## src/rtl/mem_ctrl_pkg.sv

```systemverilog
// Shared types for the memory request arbiter.
//   ADDR_W_DEF / DATA_W_DEF : default address and data widths
//   state_e                 : sequencer states (IDLE, ISSUE, WAIT, RESP)
//   req_t                   : one requester's command {we, addr, wdata}
//   addr_in_range()         : true when an address maps onto an implemented word
package mem_ctrl_pkg;

  localparam int ADDR_W_DEF = 16;
  localparam int DATA_W_DEF = 32;

  typedef enum logic [1:0] {
    S_IDLE  = 2'd0,
    S_ISSUE = 2'd1,
    S_WAIT  = 2'd2,
    S_RESP  = 2'd3
  } state_e;

  typedef struct packed {
    logic                  we;
    logic [ADDR_W_DEF-1:0] addr;
    logic [DATA_W_DEF-1:0] wdata;
  } req_t;

  function automatic logic addr_in_range(input logic [ADDR_W_DEF-1:0] addr,
                                         input int unsigned           depth);
    return 32'(addr) < depth;
  endfunction

endpackage

```

## src/rtl/rr_arbiter.sv

```systemverilog
// Combinational round-robin picker.
//   valid      : per-requester request vector
//   last_grant : index granted most recently; search starts one above it
//   enable     : when low no grant is produced
//   grant      : one-hot grant (all zero when nothing is valid or disabled)
//   grant_idx  : encoded index of the grant (0 when there is none)
module rr_arbiter #(
  parameter int NREQ = 2
) (
  input  logic [NREQ-1:0]         valid,
  input  logic [$clog2(NREQ)-1:0] last_grant,
  input  logic                    enable,
  output logic [NREQ-1:0]         grant,
  output logic [$clog2(NREQ)-1:0] grant_idx
);

  localparam int IDX_W = $clog2(NREQ);

  int               cand;
  logic [IDX_W-1:0] cand_idx;
  logic             found;

  // Walk the requesters in priority order last_grant+1, +2, ... wrapping,
  // and keep the first one that is valid.
  always_comb begin
    grant     = '0;
    grant_idx = '0;
    found     = 1'b0;
    cand      = 0;
    cand_idx  = '0;
    for (int i = 1; i <= NREQ; i++) begin
      cand     = (int'(last_grant) + i) % NREQ;
      cand_idx = IDX_W'(cand);
      if (enable && !found && valid[cand_idx]) begin
        found           = 1'b1;
        grant[cand_idx] = 1'b1;
        grant_idx       = cand_idx;
      end
    end
  end

endmodule

```

## src/rtl/mem_req_arbiter.sv

```systemverilog
// Shares one single-port word memory between NREQ requesters. One request is
// accepted at a time (round-robin), the access is sequenced through a fixed
// read latency, and a one-cycle response goes back to the winner.
//
// Handshake: a request transfers on a rising edge where req_valid[i] and
// req_ready[i] are both high. req_ready is combinational, at most one bit is
// high, and only while idle and not in reset. Once transferred the command is
// held internally, so req_* may change freely afterwards. resp_valid is a
// single-cycle pulse with no back-pressure; resp_rdata/resp_err are only
// meaningful while it is high.
//
// Ports:
//   clk, rst            : clock, synchronous active-high reset
//   req_valid/ready/we  : per-requester handshake and direction
//   req_addr/req_wdata  : flattened per-requester address / write data
//   resp_valid/rdata/err: response pulse, read data, out-of-range flag
//   mem_en/we/addr/wdata: registered memory strobes, zero outside ISSUE
//   mem_rdata           : memory read data, valid RD_LAT cycles after mem_en
//   dbg_state           : current sequencer state (state_e encoding)
//   dbg_last_grant      : round-robin pointer
module mem_req_arbiter
  import mem_ctrl_pkg::*;
#(
  parameter int NREQ      = 2,
  parameter int ADDR_W    = ADDR_W_DEF,
  parameter int DATA_W    = DATA_W_DEF,
  parameter int RD_LAT    = 1,
  parameter int MEM_DEPTH = 64
) (
  input  logic                     clk,
  input  logic                     rst,
  input  logic [NREQ-1:0]          req_valid,
  output logic [NREQ-1:0]          req_ready,
  input  logic [NREQ-1:0]          req_we,
  input  logic [NREQ*ADDR_W-1:0]   req_addr,
  input  logic [NREQ*DATA_W-1:0]   req_wdata,
  output logic [NREQ-1:0]          resp_valid,
  output logic [DATA_W-1:0]        resp_rdata,
  output logic                     resp_err,
  output logic                     mem_en,
  output logic                     mem_we,
  output logic [ADDR_W-1:0]        mem_addr,
  output logic [DATA_W-1:0]        mem_wdata,
  input  logic [DATA_W-1:0]        mem_rdata,
  output logic [1:0]               dbg_state,
  output logic [$clog2(NREQ)-1:0]  dbg_last_grant
);

  localparam int IDX_W = $clog2(NREQ);

  state_e             state_q, state_d;
  logic [IDX_W-1:0]   last_q, last_d;
  logic [IDX_W-1:0]   id_q, id_d;
  logic               we_q, we_d;
  logic               err_q, err_d;
  logic [2:0]         cnt_q, cnt_d;
  logic               mem_en_q, mem_en_d;
  logic               mem_we_q, mem_we_d;
  logic [ADDR_W-1:0]  mem_addr_q, mem_addr_d;
  logic [DATA_W-1:0]  mem_wdata_q, mem_wdata_d;
  logic [NREQ-1:0]    resp_valid_q, resp_valid_d;
  logic [DATA_W-1:0]  resp_rdata_q, resp_rdata_d;
  logic               resp_err_q, resp_err_d;

  logic [NREQ-1:0]    grant;
  logic [IDX_W-1:0]   grant_idx;
  logic               arb_en;
  req_t               sel_req;
  logic               sel_in_range;
  logic [NREQ-1:0]    resp_onehot;

  // Reset gates the arbiter so nothing can be accepted while rst is high.
  assign arb_en = (state_q == S_IDLE) && !rst;

  rr_arbiter #(
    .NREQ (NREQ)
  ) u_rr_arbiter (
    .valid      (req_valid),
    .last_grant (last_q),
    .enable     (arb_en),
    .grant      (grant),
    .grant_idx  (grant_idx)
  );

  assign req_ready = grant;

  // Mux the winning requester's command out of the flattened buses.
  always_comb begin
    sel_req = '0;
    for (int i = 0; i < NREQ; i++) begin
      if (grant[i]) begin
        sel_req.we    = req_we[i];
        sel_req.addr  = ADDR_W_DEF'(req_addr[i*ADDR_W +: ADDR_W]);
        sel_req.wdata = DATA_W_DEF'(req_wdata[i*DATA_W +: DATA_W]);
      end
    end
  end

  assign sel_in_range = addr_in_range(sel_req.addr, MEM_DEPTH);
  assign resp_onehot  = NREQ'(1) << id_q;

  // The memory strobes are registered, so they are loaded on the accept edge
  // and are therefore live during the ISSUE cycle. Address and data copies
  // captured here are the only ones the memory ever sees.
  always_comb begin
    state_d      = state_q;
    last_d       = last_q;
    id_d         = id_q;
    we_d         = we_q;
    err_d        = err_q;
    cnt_d        = cnt_q;
    mem_en_d     = 1'b0;
    mem_we_d     = 1'b0;
    mem_addr_d   = '0;
    mem_wdata_d  = '0;
    resp_valid_d = '0;
    resp_rdata_d = '0;
    resp_err_d   = 1'b0;
    unique case (state_q)
      S_IDLE: begin
        if (|grant) begin
          id_d   = grant_idx;
          last_d = grant_idx;
          we_d   = sel_req.we;
          err_d  = !sel_in_range;
          if (sel_in_range) begin
            mem_en_d    = 1'b1;
            mem_we_d    = sel_req.we;
            mem_addr_d  = ADDR_W'(sel_req.addr);
            mem_wdata_d = DATA_W'(sel_req.wdata);
          end
          state_d = S_ISSUE;
        end
      end
      S_ISSUE: begin
        if (err_q || we_q) begin
          resp_valid_d = resp_onehot;
          resp_err_d   = err_q;
          state_d      = S_RESP;
        end else begin
          cnt_d   = 3'(RD_LAT);
          state_d = S_WAIT;
        end
      end
      S_WAIT: begin
        // Count 1 marks the cycle in which mem_rdata is valid.
        if (cnt_q == 3'd1) begin
          resp_valid_d = resp_onehot;
          resp_rdata_d = mem_rdata;
          state_d      = S_RESP;
        end else begin
          cnt_d = cnt_q - 3'd1;
        end
      end
      S_RESP: begin
        state_d = S_IDLE;
      end
      default: begin
        state_d = S_IDLE;
      end
    endcase
  end

  always_ff @(posedge clk) begin
    if (rst) begin
      state_q      <= S_IDLE;
      last_q       <= IDX_W'(NREQ - 1);
      id_q         <= '0;
      we_q         <= 1'b0;
      err_q        <= 1'b0;
      cnt_q        <= '0;
      mem_en_q     <= 1'b0;
      mem_we_q     <= 1'b0;
      mem_addr_q   <= '0;
      mem_wdata_q  <= '0;
      resp_valid_q <= '0;
      resp_rdata_q <= '0;
      resp_err_q   <= 1'b0;
    end else begin
      state_q      <= state_d;
      last_q       <= last_d;
      id_q         <= id_d;
      we_q         <= we_d;
      err_q        <= err_d;
      cnt_q        <= cnt_d;
      mem_en_q     <= mem_en_d;
      mem_we_q     <= mem_we_d;
      mem_addr_q   <= mem_addr_d;
      mem_wdata_q  <= mem_wdata_d;
      resp_valid_q <= resp_valid_d;
      resp_rdata_q <= resp_rdata_d;
      resp_err_q   <= resp_err_d;
    end
  end

  assign mem_en         = mem_en_q;
  assign mem_we         = mem_we_q;
  assign mem_addr       = mem_addr_q;
  assign mem_wdata      = mem_wdata_q;
  assign resp_valid     = resp_valid_q;
  assign resp_rdata     = resp_rdata_q;
  assign resp_err       = resp_err_q;
  assign dbg_state      = state_q;
  assign dbg_last_grant = last_q;

endmodule

```

## config.mk

```make
export PLATFORM = asap7
export DESIGN_NAME = mem_req_arbiter
export DESIGN_NICKNAME = d
export VERILOG_FILES = /design/src/rtl/mem_ctrl_pkg.sv /design/src/rtl/rr_arbiter.sv /design/src/rtl/mem_req_arbiter.sv
export SDC_FILE = /design/constraint.sdc
export NUM_CORES = 1
export LEC_CHECK = 0
export BUFFER_PORTS_ARGS = -buffer_cell BUFx2_ASAP7_75t_R
export CAP_MARGIN = 20
export CORE_UTILIZATION = 48
export CORNER = WC
export CTS_CLUSTER_SIZE = 8
export DETAILED_ROUTE_END_ITERATION = 16
export HOLD_SLACK_MARGIN = 2.0
export PLACE_DENSITY_LB_ADDON = 0.3
export SYNTH_ARGS = -nofsm -noshare
export SYNTH_HDL_FRONTEND = slang
export SYNTH_SLANG_ARGS = --single-unit
```

## constraint.sdc

```tcl
# times in ps, capacitances in fF
create_clock -name clk -period 410 [get_ports clk]
set_input_delay 20.5 -clock clk [delete_from_list [all_inputs] [get_ports clk]]
set_output_delay 20.5 -clock clk [all_outputs]
set_load 1 [all_outputs]
```

# After elaboration in Yosys (flattened, before gate mapping)
# Index checks and enable logic that the tools add are counted.
[classes] n_addsub=3 n_lt_le_gt_ge=5 eq_ne=8 shift=1 muxes=26 n_bitwise=8 reduce_logical=20
[op_table] cell="49-bit two-way mux" n=2
[op_table] cell="16-bit by 7-bit less-than comparator with 1-bit output, second input constant" n=1
[op_table] cell="2-bit two-way mux" n=6
[op_table] cell="1-bit two-way mux" n=11
[op_table] cell="3-bit OR reduction" n=3
[op_table] cell="2-bit case mux with 4 select lines" n=1
[op_table] cell="1-bit NOT" n=7
[op_table] cell="1-bit logical AND" n=6
[op_table] cell="3-bit two-way mux" n=2
[op_table] cell="2-bit != test, second input constant" n=3
[op_table] cell="3-bit case mux with 2 select lines" n=1
[op_table] cell="2-bit equality test, second input constant" n=2
[op_table] cell="1-bit by 2-bit less-than comparator with 1-bit output, second input constant" n=2
[op_table] cell="2-bit case mux with 2 select lines" n=1
[op_table] cell="2-bit AND reduction" n=2
[op_table] cell="4-bit OR reduction" n=1
[op_table] cell="3-bit by 1-bit equality test with 1-bit output, second input constant" n=1
[op_table] cell="1-bit zero test" n=3
[op_table] cell="3-bit AND reduction" n=1
[op_table] cell="3-bit by 1-bit subtractor with 3-bit output, second input constant" n=1
[op_table] cell="1-bit adder, second input constant" n=2
[op_table] cell="1-bit demux with 1-bit select" n=2
[op_table] cell="2-bit by 1-bit equality test with 1-bit output, second input constant" n=1
[op_table] cell="1-bit greater-or-equal comparator, second input constant" n=2
[op_table] cell="7 further kinds" n=7
[totals] reg_bits=94 input_bits=134 output_inout_bits=90

# Longest topological paths before layout
# Gate-level depths: netlist of the first run.
[logic_depth] ltp_word=14 depth_mapped=8 mapped_depth_nobuf=5

# Hierarchy
# A second synthesis of the first run with hierarchy kept.
[hier_totals] cells_unflattened=393 hier_area_um2=52.882
[by_module_without_submodules] mod="mem_req_arbiter" instances=1 cells_per_inst=387 area_per_inst_um2=52.328 seq_area_each_um2=27.410
[by_module_without_submodules] mod="rr_arbiter" instances=1 cells_per_inst=6 area_per_inst_um2=0.554 seq_area_each_um2=0.000

# Worst setup path before layout of the first run
# No wires, ideal clock.
[synth_timing] path_kind="register to register" startpoint="register last_q, in the netlist dbg_last_grant" endpoint="register mem_addr_q[0], in the netlist mem_addr[0]" t_arrival_ps=348.9 t_required_ps=380.1 slack_ps=31.2 stages_incl_launch_ff=6 path_buffers=1 period_less_slack_ps=378.8 cell_sequence="DFFHQNx1 > AND2x2 > OR4x1 > OA33x2 > BUFx6f > AOI211x1"
[synth_between] elab_chain_len=14 word_cells_on_any_way=31 classes_between="2 x add/sub; 5 x order compare; 13 x mux; 3 x bitwise; 8 x reduce/logical"
[synth_lines] element="start: declaration" line="mem_req_arbiter.sv:52" rtl="logic [IDX_W-1:0] last_q, last_d;"
[synth_lines] element="start signal: assignment" line="mem_req_arbiter.sv:167" rtl="last_q <= IDX_W'(NREQ - 1);"
[synth_lines] element="start signal: assignment" line="mem_req_arbiter.sv:181" rtl="last_q <= last_d;"
[synth_lines] element="parallel branches: the longest is 8 deep, another holds 1-bit by 2-bit less-than comparator with 1-bit output"
[synth_lines] element="2-bit two-way mux (*)" line="rr_arbiter.sv:34" rtl="if (enable && !found && valid[cand_idx]) begin"
[synth_lines] element="49-bit two-way mux (2 in series)" line="mem_req_arbiter.sv:91" rtl="if (grant[i]) begin"
[synth_lines] element="16-bit by 7-bit less-than comparator with 1-bit output" line="mem_ctrl_pkg.sv:26" rtl="return 32'(addr) < depth;"
[synth_lines] element="1-bit NOT (no line)"
[synth_lines] element="4-bit OR reduction (no line)"
[synth_lines] element="end signal: assignment" line="mem_req_arbiter.sv:188" rtl="mem_addr_q <= mem_addr_d;"
[synth_lines] element="end: declaration" line="mem_req_arbiter.sv:59" rtl="logic [ADDR_W-1:0] mem_addr_q, mem_addr_d;"
# Mark *: on every way between the ends. The select of a mux whose other input is x is not followed.
# A chain may end at the register's enable or synchronous reset.

# Final worst setup path of the first run
[layout_timing] startpoint="register last_q, in the netlist dbg_last_grant" endpoint="register mem_wdata_q[16], in the netlist mem_wdata[16]"
[layout_between] elab_chain_len=14 word_cells_on_any_way=31 classes_between="2 x add/sub; 5 x order compare; 13 x mux; 3 x bitwise; 8 x reduce/logical"
[layout_lines] element="parallel branches: the longest is 8 deep, another holds 1-bit by 2-bit less-than comparator with 1-bit output"
[layout_lines] element="2-bit two-way mux (*)" line="rr_arbiter.sv:34"
[layout_lines] element="49-bit two-way mux (2 in series)" line="mem_req_arbiter.sv:91"
[layout_lines] element="16-bit by 7-bit less-than comparator with 1-bit output" line="mem_ctrl_pkg.sv:26"
[layout_lines] element="1-bit NOT (no line)"
[layout_lines] element="4-bit OR reduction (no line)"
[layout_lines] element="end signal: assignment" line="mem_req_arbiter.sv:189" rtl="mem_wdata_q <= mem_wdata_d;"
[layout_lines] element="end: declaration" line="mem_req_arbiter.sv:60" rtl="logic [DATA_W-1:0] mem_wdata_q, mem_wdata_d;"
# Marked as above.

==> flow_metrics.tcl, run 1 <==
set metrics [dict create \
    drt-pass1-iter-count 4 \
    ctsHtreeMaxLevel 3 \
    run_status "completed" \
    cts_tree "done" \
    min_from "req_wdata[54]" \
    hold_path.class "in2reg" \
    drt-m2-wl_um 576 \
    multi_input_area_um2 21.99 \
    internal-power_mw 0.4103 \
    m4_wirelength_um 291 \
    swShare 0.3241 \
    rows 40 \
    slowest_delay_ps 87 \
    track_usage 0.1150 \
    reg2reg_slack_ps 2 \
    cp-startpoint "dbg_last_grant" \
    clk_latency_ps 94 \
    critPathLaunchType "register" \
    crit_required_ps 483 \
    synth_top_flop_cell "DFFHQNx1" \
    cts_made_buffers 9 \
    timing.fmax_mhz 2453 \
    ys_types 28 \
    synth.top_cells.by_count "INVx1 (133), DFFHQNx1 (94), NAND2x1 (45), OR3x1 (42), AOI211x1 (39)" \
    place_congestion 0.5736 \
    final_nets 1079 \
    synth.area.top_cells "DFFHQNx1 (47%), AOI211x1 (12%), INVx1 (10%)" \
    cts.reportedPaths.clkPinSlew_ps 43 \
    crit_fanout 14 \
    ios 224 \
    synth_top_area_cell "DFFHQNx1" \
    hold_path_end "mem_wdata[22]" \
    rsz0062_at_grt "yes" \
    drc 0 \
    power_density_nw_per_um2 6245 \
    r2r_cells 6 \
    die_h_um 13.03 \
    drt_iter0_drc 85 \
    netlist_instances 465 \
    holdWs_ps 4.907 \
    grt_max_degree 41 \
    core_area_um2 118.4 \
    finClkSkew_ps 6.085 \
    path_buf_inv 2 \
    dpl_worst_slack_ps 27.37 \
    setup_viol 0 \
    p_leak_nw 1217 \
    worstSetupEndpointType "register" \
    postSynthAreaPerCell_um2 0.1256 \
    die-area_um2 169.8 \
    drtAntennaViolNets 0 \
    maxCapViolations 0 \
    cts_sinks 94 \
    critPathArrivalTime_ps 481 \
    pwr-share-clk 0.249 \
    cts-root-buf "BUFx4" \
    overflow 0 \
    tightest_slew_ps 146.0 \
    grt_pass1_wl_mm 2.470 \
    area_delta_synth_final_pct 66.97 \
    netlist.area_leader.share 0.4694 \
    post-route-min-period_ps 407.6 \
    slew_violations 0 \
    num_vias 6019 \
    hold_depth 5 \
    crit_family "simple AND/OR/NAND/NOR gates" \
    hpwl_mm 1.015 \
    slew_headroom 0.5437 \
    path_class "reg2reg" \
    timing.setup.tns_ps 0 \
    layout-drive-gt1-share 0.5621 \
    cp_slowest_cell "DFFHQNx1" \
    nFillCells 436 \
    seqPwrFrac 0.398 \
    totalWireLength_mm 1.936 \
    antennaDiodeCount 0 \
    fin_ws_ps 2.412 \
    syn_area_um2 58.39 \
    die_w_um 13.03 \
    dr_wl_m3_um 961 \
    initial_utilization 0.4932 \
    synth_seq_area_share 0.4694 \
    pwr-share-comb 0.353 \
    grt_pass1_vias 5494 \
    clockBufferDepth 2 \
    regArea_um2 27.41 \
    switchingPower_mw 0.1973 \
    crit_path_cell_trace "AND2x2 -> OR4x1 -> BUFx3 -> OA33x2 -> BUFx6f -> AOI211x1" \
    synth_seq_cells 94 \
    post-synth-top-count-cell "INVx1" \
    r2r-start "dbg_last_grant" \
    yosys_warnings 1 \
    ir_worst_vdd_uv 5471 \
    rr_endpoint "mem_wdata[16]" \
    hold_violations 0 \
    place.port_buffers 223 \
    synth-async-reset-ratio 0 \
    detail_route.wl_per_cell_um 1.880 \
    viasPerCell 5.844 \
    post-route-period-util 0.9941 \
]
## flip-flops by register name, summed over array words and instances (netlist names)
signal          cells
mem_wdata          32
cnt_q               3
id_q                1
dbg_last_grant      1
dbg_state           2
mem_en              1
we_q                1
resp_err            1
resp_valid          2
resp_rdata         32
err_q               1
mem_addr           16
mem_we              1
## worst reg2reg max path, stage delays in order (launching register included)
cell	delay, ps
DFFHQNx1	87
AND2x2	38
OR4x1	69
BUFx3	38
OA33x2	73
BUFx6f	45
AOI211x1	35
## routing by layer
layer | vias up | share of wire | global-route usage
M3 | 538 | 0.50 | 0.2322
M1 | 2389 | - | -
M2 | 2977 | 0.30 | 0.2155
M4 | 115 | 0.15 | 0.06652
M5 | 0 | 0.055 | 0.05166
M7 | - | 0 | 0
M6 | 0 | 0 | 0
## cell usage in the layout, fill, tap and decap left out, drive strengths merged, types with 4 or more instances in the layout
cell and instances:
BUF 507, OA211 6, OR3 42, NAND2 46, DFFHQN 94, INV 139
TIELO 10, AND3 34, OA21 5, AND2 4, AOI211 39, OAI21 5
OR4 4
## logic make-up (layout without fill, tap and decap cells)
kind of cell | count (synthesis) | in the layout | synth area share
buf+inv | 170 | 646 | 0.1576
simple gates | 139 | 139 | 0.2122
flops | 94 | 94 | 0.4694
compound gates | 61 | 61 | 0.1600
other cells | 1 | 10 | 0.0007491
## worst max path at each step
stage,endpoint,slack (ps),cells past startpoint
5_1_grt,mem_wdata[6],-10,6
2_1_floorplan,mem_addr[0],31,5
3_3_place_gp,resp_valid[1],33,5
4_1_cts,req_ready[0],1,5
6_report,mem_wdata[16],2,6
3_5_place_dp,mem_wdata[17],27,6
## repair_timing
action                                 4_1_cts  5_1_grt
pin swaps                                    1        1
gates resized for setup                      6       16
cloned                                       0        2
setup buffers                                5       10
setup endpoints to repair                    1       74
endpoints found under the hold margin       75       65
hold buffers                               157       86
## power groups by stage
| stage | Combinational [mW] | Sequential, mW | Clock [mW] |
|---|---|---|---|
| final | 0.215 | 0.242 | 0.152 |
| after global routing | 0.224 | 0.243 | 0.159 |
| after CTS | 0.188 | 0.242 | 0.152 |
| after detailed placement | 0.161 | 0.251 | 0 |
| after global placement | 0.158 | 0.251 | 0 |
| after floorplan | 0.133 | 0.249 | 0 |
## final cells by class
type | count | area share
tie cells | 10 | 0.004486
repair buffers | 495 | 0.3807
inverters | 135 | 0.06101
well taps | 80 | 0.02393
flip-flops and latches | 94 | 0.2811
multi-input cells | 200 | 0.2255
clock buffers | 12 | 0.01914
clock inverters | 4 | 0.004038
## stage by stage
| step | cell area, um2 | utilization | total power, mW | cells |
|---|---|---|---|---|
| floorplan | 58.79 | - | 0.3821 | 474 |
| global placement | 75.45 | 0.6373 | 0.4096 | 755 |
| detailed placement | 75.45 | 0.6373 | 0.4120 | 755 |
| CTS | 89.74 | 0.7580 | 0.5816 | 933 |
| global route | 97.50 | 0.8235 | 0.6253 | 1030 |
| finish | 97.50 | 0.8235 | 0.6088 | 1030 |
Power figures use the tool's default switching activity.
==> inputs of run 2 (changes only) <==
==> constraint.sdc (replaced) <==
# times in ps, capacitances in fF
create_clock -name clk -period 375 [get_ports clk]
set_input_delay 18.75 -clock clk [delete_from_list [all_inputs] [get_ports clk]]
set_output_delay 18.75 -clock clk [all_outputs]
set_load 1 [all_outputs]
==> run 2 against run 1 <==
The flow now finishes with violations (setup timing). Sequential share of layout area shrank 0.53 points. Die area is the same. Power grew 12%. Global-route usage is essentially flat. Critical endpoint is now mem_addr[0]. First-iteration DRC count grew 58%.
==> flow_metrics.tcl, run 2 (synthesis gave the netlist of run 1 again) <==
set metrics [dict create \
    detail_route.wl_per_cell_um 1.816 \
    critPathArrivalTime_ps 480 \
    num_vias 6045 \
    post-route-min-period_ps 405.6 \
    grt_pass1_wl_mm 2.492 \
    m4_wirelength_um 251 \
    cts-root-buf "BUFx4" \
    slew_headroom 0.5331 \
    p_leak_nw 1244 \
    crit_path_cell_trace "AND2x2 -> OR4x1 -> BUFx3 -> OA33x2 -> BUFx12f -> AOI211x1" \
    area_delta_synth_final_pct 70.16 \
    hold_violations 0 \
    drc 0 \
    initial_utilization 0.4932 \
    clockBufferDepth 2 \
    drt_iter0_drc 134 \
    min_from "req_wdata[57]" \
    cts_sinks 94 \
    reg2reg_slack_ps -31 \
    totalPowerFinal_mw 0.6830 \
    cts.reportedPaths.clkPinSlew_ps 46 \
    slew_violations 0 \
    ctsHtreeMaxLevel 3 \
    tightest_slew_ps 149.4 \
    totalWireLength_mm 1.887 \
    final_cell_mix "BUFx2 (482), INVx1 (131), DFFHQNx1 (94), NAND2x1 (45), OR3x1 (42)" \
    crit_fanout 20 \
    die_h_um 13.03 \
    die_w_um 13.03 \
    slowest_delay_ps 88 \
    antennaDiodeCount 0 \
    track_usage 0.1148 \
    path_class "reg2reg" \
    crit_required_ps 450 \
    layout_commonest_cell "BUFx2" \
    hpwl_mm 1.032 \
    holdWs_ps 3.010 \
    cp-startpoint "dbg_last_grant" \
    grt_pass1_vias 5571 \
    rows 40 \
    overflow 0 \
    worstSetupEndpointType "register" \
    rsz0062_at_grt "yes" \
    setup_viol 43 \
    hold_path.class "in2reg" \
    finClkSkew_ps 6.680 \
    dr_wl_m3_um 942 \
    fin_cells 1039 \
    path_buf_inv 2 \
    ios 224 \
    drt-m2-wl_um 591 \
    grt_max_degree 41 \
    cp_slowest_cell "DFFHQNx1" \
    maxCapViolations 0 \
    clk_latency_ps 95 \
    critPathLaunchType "register" \
    place_inst 765 \
    place.port_buffers 223 \
    r2r-start "dbg_last_grant" \
    drtAntennaViolNets 0 \
    cts_tree "done" \
    place_congestion 0.5639 \
    layout-drive-gt1-share 0.5673 \
    viasPerCell 5.818 \
    die-area_um2 169.8 \
    crit_family "simple AND/OR/NAND/NOR gates" \
    cts_made_buffers 9 \
    drt-pass1-iter-count 4 \
    finish.utilization 0.8393 \
    dpl_worst_slack_ps 4.621 \
    ir_worst_vdd_uv 5591 \
    timing.fmax_mhz 2466 \
    run_status "finished with violations" \
    violations "setup timing" \
    final_nets 1088 \
    fin_ws_ps -30.57 \
    core_area_um2 118.4 \
    post-route-period-util 1.082 \
    power_density_nw_per_um2 6874 \
]
==> run 2: worst paths after layout <==
| path | cells past startpoint | endpoint |
|---|---|---|
| worst max-delay path | 6 | mem_addr[0] |
| worst min-delay path | 5 | mem_wdata[25] |
| worst max register to register | 6 | mem_addr[0] |
| worst min register to register | 2 | resp_err |
==> run 2: tightest hold or removal path: stages <==
cell and delay, ps:
BUFx2 23, BUFx2 26, INVx1 12, OR3x1 22, AOI211x1 22
==> run 2: per-stage QoR <==
stage,setup TNS [ps],cell area (um2)
6_report,-1037,99.36
5_1_grt,-1359,99.36
4_1_cts,-867.1,92.29
3_5_place_dp,0,76.56
3_3_place_gp,0,76.56
2_1_floorplan,0,58.79
==> run 2: where the power goes <==
| group | switching [mW] | internal (mW) | leakage [nW] | total, mW |
|---|---|---|---|---|
| clock network | 0.0898 | 0.0850 | 45.6 | 0.175 |
| logic | 0.126 | 0.118 | 954 | 0.244 |
| registers | 0.00876 | 0.255 | 245 | 0.264 |
| total | 0.224 | 0.457 | 1240 | 0.683 |
==> run 2: what timing repair did <==
item / CTS / global route
setup buffers: 5 / 0
hold endpoints to repair: 77 / 65
hold buffers: 159 / 94
resized for setup: 14 / 6
endpoints found under the setup margin: 19 / 66
pin swaps: 2 / 2
==> run 2: area by class of cell <==
| type | instances | area (um2) |
|---|---|---|
| clock buffer | 11 | 1.793 |
| timing repair buffer | 504 | 38.23 |
| fill | 429 | 19.03 |
| tap | 80 | 2.333 |
| inverter | 135 | 5.963 |
| multi-input combinational | 200 | 21.99 |
| clock inverter | 5 | 1.210 |
| sequential | 94 | 27.41 |
| tie | 10 | 0.4374 |
==> run 2: metal layers <==
metal  global-route usage  share of wire
M5                0.04399          0.054
M3                 0.2384           0.50
M2                 0.2149           0.31
M4                0.06533           0.13
M7                      0              0
M6                      0              0
